## src/rtl/sram_arb_pkg.sv

```systemverilog
// Shared encodings and defaults for the SRAM port-A arbiter.
package sram_arb_pkg;

  localparam int SRAM_ARB_MAX_BURST = 8;

  typedef enum logic [1:0] {
    ARB_IDLE = 2'd0,
    ARB_OWN0 = 2'd1,
    ARB_OWN1 = 2'd2
  } arb_state_t;

endpackage

```

## src/rtl/sram_arb_fsm.sv

```systemverilog
// Owner/burst-count state machine and combinational grant logic for port A.
// SRAM_ARB_ROUND_ROBIN_EN: IDLE ties go to the requester not granted most recently.
module sram_arb_fsm
  import sram_arb_pkg::*;
#(
  parameter int MAX_BURST = SRAM_ARB_MAX_BURST
) (
  input  logic clk,
  input  logic rst,
  input  logic m0_req,
  input  logic m1_req,
  output logic m0_gnt,
  output logic m1_gnt
);

  localparam int CNT_W = $clog2(MAX_BURST + 1);
  localparam logic [CNT_W-1:0] MAX_CNT = CNT_W'(MAX_BURST);
  localparam logic [CNT_W-1:0] ONE_CNT = CNT_W'(1);

  arb_state_t       state, state_n;
  logic [CNT_W-1:0] cnt, cnt_n;
  logic             tie_pick1;

`ifdef SRAM_ARB_ROUND_ROBIN_EN
  logic last_win1;

  always_ff @(posedge clk or posedge rst) begin
    if (rst)
      last_win1 <= 1'b1;
    else if (m0_gnt)
      last_win1 <= 1'b0;
    else if (m1_gnt)
      last_win1 <= 1'b1;
  end

  assign tie_pick1 = ~last_win1;
`else
  assign tie_pick1 = 1'b0;
`endif

  always_ff @(posedge clk or posedge rst) begin
    if (rst) begin
      state <= ARB_IDLE;
      cnt   <= '0;
    end else begin
      state <= state_n;
      cnt   <= cnt_n;
    end
  end

  always_comb begin
    state_n = state;
    cnt_n   = cnt;
    m0_gnt  = 1'b0;
    m1_gnt  = 1'b0;
    case (state)
      ARB_OWN0: begin
        if (m0_req && (!m1_req || cnt < MAX_CNT)) begin
          m0_gnt = 1'b1;
          if (cnt < MAX_CNT) cnt_n = cnt + ONE_CNT;
        end else if (m1_req) begin
          m1_gnt  = 1'b1;
          state_n = ARB_OWN1;
          cnt_n   = ONE_CNT;
        end else begin
          state_n = ARB_IDLE;
          cnt_n   = '0;
        end
      end
      ARB_OWN1: begin
        if (m1_req && (!m0_req || cnt < MAX_CNT)) begin
          m1_gnt = 1'b1;
          if (cnt < MAX_CNT) cnt_n = cnt + ONE_CNT;
        end else if (m0_req) begin
          m0_gnt  = 1'b1;
          state_n = ARB_OWN0;
          cnt_n   = ONE_CNT;
        end else begin
          state_n = ARB_IDLE;
          cnt_n   = '0;
        end
      end
      default: begin
        if (m0_req && (!m1_req || !tie_pick1)) begin
          m0_gnt  = 1'b1;
          state_n = ARB_OWN0;
          cnt_n   = ONE_CNT;
        end else if (m1_req) begin
          m1_gnt  = 1'b1;
          state_n = ARB_OWN1;
          cnt_n   = ONE_CNT;
        end else begin
          state_n = ARB_IDLE;
          cnt_n   = '0;
        end
      end
    endcase
    // Grants are combinational, so hold them off while reset is asserted.
    if (rst) begin
      m0_gnt = 1'b0;
      m1_gnt = 1'b0;
    end
  end

endmodule

```

## src/rtl/sram_port_arbiter.sv

```systemverilog
// Shares SRAM port A between CPU data (m0) and host loader (m1); muxes the port, pipelines rvalid.
// Optional macro SRAM_ARB_ROUND_ROBIN_EN selects round-robin IDLE tie-breaking.
module sram_port_arbiter
  import sram_arb_pkg::*;
#(
  parameter int WIDTH      = 16,
  parameter int DEPTH      = 8192,
  parameter int ADDR_WIDTH = $clog2(DEPTH),
  parameter int MAX_BURST  = SRAM_ARB_MAX_BURST
) (
  input  logic                  clk,
  input  logic                  rst,
  input  logic                  m0_req,
  input  logic                  m0_we,
  input  logic [ADDR_WIDTH-1:0] m0_addr,
  input  logic [WIDTH-1:0]      m0_wdata,
  output logic                  m0_gnt,
  output logic                  m0_rvalid,
  output logic [WIDTH-1:0]      m0_rdata,
  input  logic                  m1_req,
  input  logic                  m1_we,
  input  logic [ADDR_WIDTH-1:0] m1_addr,
  input  logic [WIDTH-1:0]      m1_wdata,
  output logic                  m1_gnt,
  output logic                  m1_rvalid,
  output logic [WIDTH-1:0]      m1_rdata,
  output logic [ADDR_WIDTH-1:0] sram_addr_a,
  output logic [WIDTH-1:0]      sram_wdata_a,
  output logic                  sram_write_en_a,
  input  logic [WIDTH-1:0]      sram_rdata_a
);

  logic                  gnt0, gnt1;
  logic [ADDR_WIDTH-1:0] addr_hold;
  logic [WIDTH-1:0]      wdata_hold;
  logic                  rd0_vld_p1, rd1_vld_p1;

  sram_arb_fsm #(
    .MAX_BURST(MAX_BURST)
  ) u_fsm (
    .clk    (clk),
    .rst    (rst),
    .m0_req (m0_req),
    .m1_req (m1_req),
    .m0_gnt (gnt0),
    .m1_gnt (gnt1)
  );

  assign m0_gnt = gnt0;
  assign m1_gnt = gnt1;

  always_comb begin
    sram_addr_a     = addr_hold;
    sram_wdata_a    = wdata_hold;
    sram_write_en_a = 1'b0;
    if (gnt0) begin
      sram_addr_a     = m0_addr;
      sram_wdata_a    = m0_wdata;
      sram_write_en_a = m0_we;
    end else if (gnt1) begin
      sram_addr_a     = m1_addr;
      sram_wdata_a    = m1_wdata;
      sram_write_en_a = m1_we;
    end
  end

  // Stage p1: SRAM registers the address, so read data appears one cycle after the grant.
  always_ff @(posedge clk or posedge rst) begin
    if (rst) begin
      addr_hold  <= '0;
      wdata_hold <= '0;
      rd0_vld_p1 <= 1'b0;
      rd1_vld_p1 <= 1'b0;
    end else begin
      if (gnt0 || gnt1) begin
        addr_hold  <= sram_addr_a;
        wdata_hold <= sram_wdata_a;
      end
      rd0_vld_p1 <= gnt0 & ~m0_we;
      rd1_vld_p1 <= gnt1 & ~m1_we;
    end
  end

  assign m0_rvalid = rd0_vld_p1;
  assign m1_rvalid = rd1_vld_p1;
  assign m0_rdata  = sram_rdata_a;
  assign m1_rdata  = sram_rdata_a;

endmodule

```

## config.mk

```make
export PLATFORM = ihp-sg13g2
export DESIGN_NAME = sram_port_arbiter
export DESIGN_NICKNAME = d
export VERILOG_FILES = /design/src/rtl/sram_arb_pkg.sv /design/src/rtl/sram_arb_fsm.sv /design/src/rtl/sram_port_arbiter.sv
export SDC_FILE = /design/constraint.sdc
export NUM_CORES = 1
export LEC_CHECK = 0
export BUFFER_PORTS_ARGS = -buffer_cell sg13g2_buf_2
export CAP_MARGIN = 40
export CORE_ASPECT_RATIO = 0.9
export CORE_UTILIZATION = 47
export CTS_CLUSTER_DIAMETER = 100
export DETAILED_ROUTE_END_ITERATION = 8
export PLACE_DENSITY = 0.8
export REMOVE_ABC_BUFFERS = 1
export SLEW_MARGIN = 20
export SYNTH_ARGS = -nofsm -noshare
export SYNTH_HDL_FRONTEND = slang
export SYNTH_SLANG_ARGS = --single-unit
```

## constraint.sdc

```tcl
create_clock -name clk -period 1.5 [get_ports clk]
set_input_delay 0 -clock clk [delete_from_list [all_inputs] [get_ports clk]]
set_output_delay 0 -clock clk [all_outputs]
set_load 0.005 [all_outputs]
```

==> flow_summary.toml <==
[detailed_routing]
drtPass1Iterations = 4
average_vias_per_placed_instance = 6.44
wl_metal4_um = 437
dr.first_iter.drc_count = 185
vias = 2809
wl_metal2_um = 6210
finalWirelength_um = 12000
ant_nets = 0
metal3_wirelength_um = 5340
detail_route.drc_violations = 0
routed_wire_length_per_instance_um = 27.5

[placed_design]
detailedPlacementHpwl_um = 9130
port_bufs = 97
placed_cells = 394
gpl.final_weighted_congestion = 0.571
detailedPlace.worstSlack_ns = 0.288

[clocking]
cts_tree = "done"
ctsHtreeMaxLevel = 3
cts_sinks = 37
cts_buffers = 9
insertion_delay_ns = 0.23
clock-root-buffer = "sg13g2_buf_4"
clock_transition_at_the_registers_of_the_reported_paths_ns = 0.04
max_root_sink_buffers = 2

[setup_path]
r2r_slack_ns = 0.05
end_kind = "register"
cp_data_required_time_ns = 1.61
timing.rr.end = "wdata_hold[9]$_DFFE_PP0P_"
biggest_fanout_along_the_worst_timing_path = 8
critical_path.endpoint = "wdata_hold[9]$_DFFE_PP0P_"
critical_path_arrival_ns = 1.56
crit-reg2reg-launch = "u_fsm.state[0]$_DFFE_PP0P_"
critical_path.startpoint = "u_fsm.state[0]$_DFFE_PP0P_"
timing.reg2reg.worst_path_depth = 7
worst-setup-path-type = "reg2reg"
start_kind = "register"

[pwr]
comb_power_share_pct = 21.7
clkPwrFrac_pct = 17.8
cellInternalPower_w = 0.00199
leakagePower_nw = 236
total_switching_power_w = 0.000530
seq_power_share_pct = 60.6
vdd.ir_drop.worst_mv = 4.53
swShare_pct = 21.0
power.density_mw_per_mm2 = 448

[yosys]
netlist_instances = 316
yosysTopAreaCellShare_pct = 41.2
synth_register_bits = 37
netlist_top_cells_area = "sg13g2_dfrbpq_1 41%, sg13g2_nand3_1 14%, sg13g2_a22oi_1 8.4%"
synth-seq-area-share_pct = 41.2
post_synth_num_cell_types = 27
syn_avg_cell_area_um2 = 13.9
yosys_warnings = 1
synth.cell_area_mm2 = 0.00440
synth_top_area_cell = "sg13g2_dfrbpq_1"

[global_routing]
via_count_of_the_first_global_routing_pass = 2761
maximum_number_of_pins_on_one_net_before_global_route_repair = 9
grt.overflow.total = 0
grt_antenna_before_repair = 0
track_usage_pct = 9.31
grt_pass1_wl_um = 18200

[timing]
pins_over_their_fanout_limit = 0
layout_worst_path_cycle_share_pct = 96.8
drv_slew = 0
max_clock_freq_mhz = 689
hold_violations = 0
timing.final.setup_violations = 0
relSlewSlack_pct = 87.3
finalCriticalPeriod_ns = 1.45
finClkSkew_ns = 0.00521
final.setup.worst_slack_ns = 0.0481
fin_hold_ws_ns = 0.0000319
max_slew.worst_pin.slew_ns = 0.320
setup_total_negative_slack_ns = 0
rsz_0062_raised_after_global_routing = "false"

[run_status]
status = "finished clean"

[floorplan]
core-area_mm2 = 0.00881
num_rows = 23
floorplan.die.height_um = 127
design.portCount = 146
taps = 0
dieArea_mm2 = 0.0174
die_x_um = 137
initial_utilization_pct = 50.0

[min_path]
hold_class = "in2out"

[finish]
area_growth_syn_to_layout_pct = 28.2
n_fill_cell = 458
layout.cells.most_common = "sg13g2_buf_2"
leading_cell_types_in_the_layout_fill_and_taps_excluded = "101 x sg13g2_buf_2, 69 x sg13g2_nand3_1, 36 x sg13g2_dfrbpq_1, 35 x sg13g2_buf_1, 34 x sg13g2_a22oi_1"
drive_gt1_share_pct = 26.8
fin_cells = 436
antennaDiodeCount = 0
layout.nets = 515
finish.utilization_pct = 64.0

[job]
max_cap_violations = 0
-- cell usage after synthesis, drive strengths merged --
library cell  number
inv                7
nand2b             4
xor2               1
a21oi              3
or2                1
buf               53
nand4             32
nor2b             22
nand3             69
and2               2
xnor2              1
a22oi             34
dfrbpq            37
nor3               2
nand2             34
nor2               9
and3               1
o21ai              3
a221oi             1
-- power groups by stage --
stage	sequential (W)	combinational (W)	clock [W]
floorplan	0.00153	0.000236	0
global placement	0.00154	0.000470	0
detailed placement	0.00154	0.000485	0
CTS	0.00153	0.000535	0.000457
global route	0.00154	0.000605	0.000491
finish	0.00153	0.000547	0.000448
-- how the worst min path moves through the flow --
stage,to,cells past startpoint,slack (ns),start
after floorplan,m0_rdata[0],0,0,sram_rdata_a[0]
after global placement,m0_rdata[7],0,0.00007,sram_rdata_a[7]
after detailed placement,m0_rdata[7],0,0.00007,sram_rdata_a[7]
after CTS,m0_rdata[7],0,0.00007,sram_rdata_a[7]
after global routing,m0_rdata[7],0,0.0002,sram_rdata_a[7]
final,m0_rdata[7],0,0.00003,sram_rdata_a[7]
-- layout make-up --
class / count / area, µm² / area share [%]
multi-input combinational: 219 / 2060 / 36.6
sequential: 37 / 1810 / 32.2
timing repair buffer: 161 / 1580 / 28.0
clock buffer: 9 / 131 / 2.32
inverter: 7 / 39.9 / 0.708
clock inverter: 3 / 16.3 / 0.290
-- registers in the layout (all words and copies together) (netlist names) --
name         cells
wdata_hold      16
addr_hold       13
u_fsm.cnt        4
u_fsm.state      2
m0_rvalid        1
m1_rvalid        1
-- per-layer routing --
metal	GRT usage, %	part of all wire (%)	vias up
Metal1	-	-	1385
Metal3	15.2	45	110
Metal5	0	0	-
Metal4	0.110	3.6	0
Metal2	23.0	52	1314
-- timing repair --
| action | CTS | global route |
|---|---|---|
| endpoints found under the hold margin | 14 | 1 |
| endpoints found under the setup margin | 0 | 19 |
| hold buffers | 23 | 1 |
| setup buffers | 0 | 6 |
| gates resized for setup | 0 | 3 |
-- logic make-up (layout without fill, tap and decap cells) --
family	after synthesis	after routing	synth area share, %
flops	37	37	41.2
xor+xnor	2	2	0.660
compound gates	41	41	9.95
buf+inv	60	180	12.0
simple gates	176	176	36.2
-- worst max-delay path: stages, from the launching register on --
cell and delay [ns]:
sg13g2_dfrbpq_1 0.26, sg13g2_nor2b_1 0.07, sg13g2_a221oi_1 0.17, sg13g2_buf_2 0.17
sg13g2_buf_1 0.10, sg13g2_nand3_1 0.11, sg13g2_nand3_1 0.07, sg13g2_dlygate4sd3_1 0.38
-- per-stage QoR --
step	total power, W	instance area [µm²]
finish	0.00252	5640
global route	0.00263	5640
CTS	0.00252	5570
detailed placement	0.00203	5050
global placement	0.00201	5050
floorplan	0.00176	3910
(Power assumes the default switching activity.)
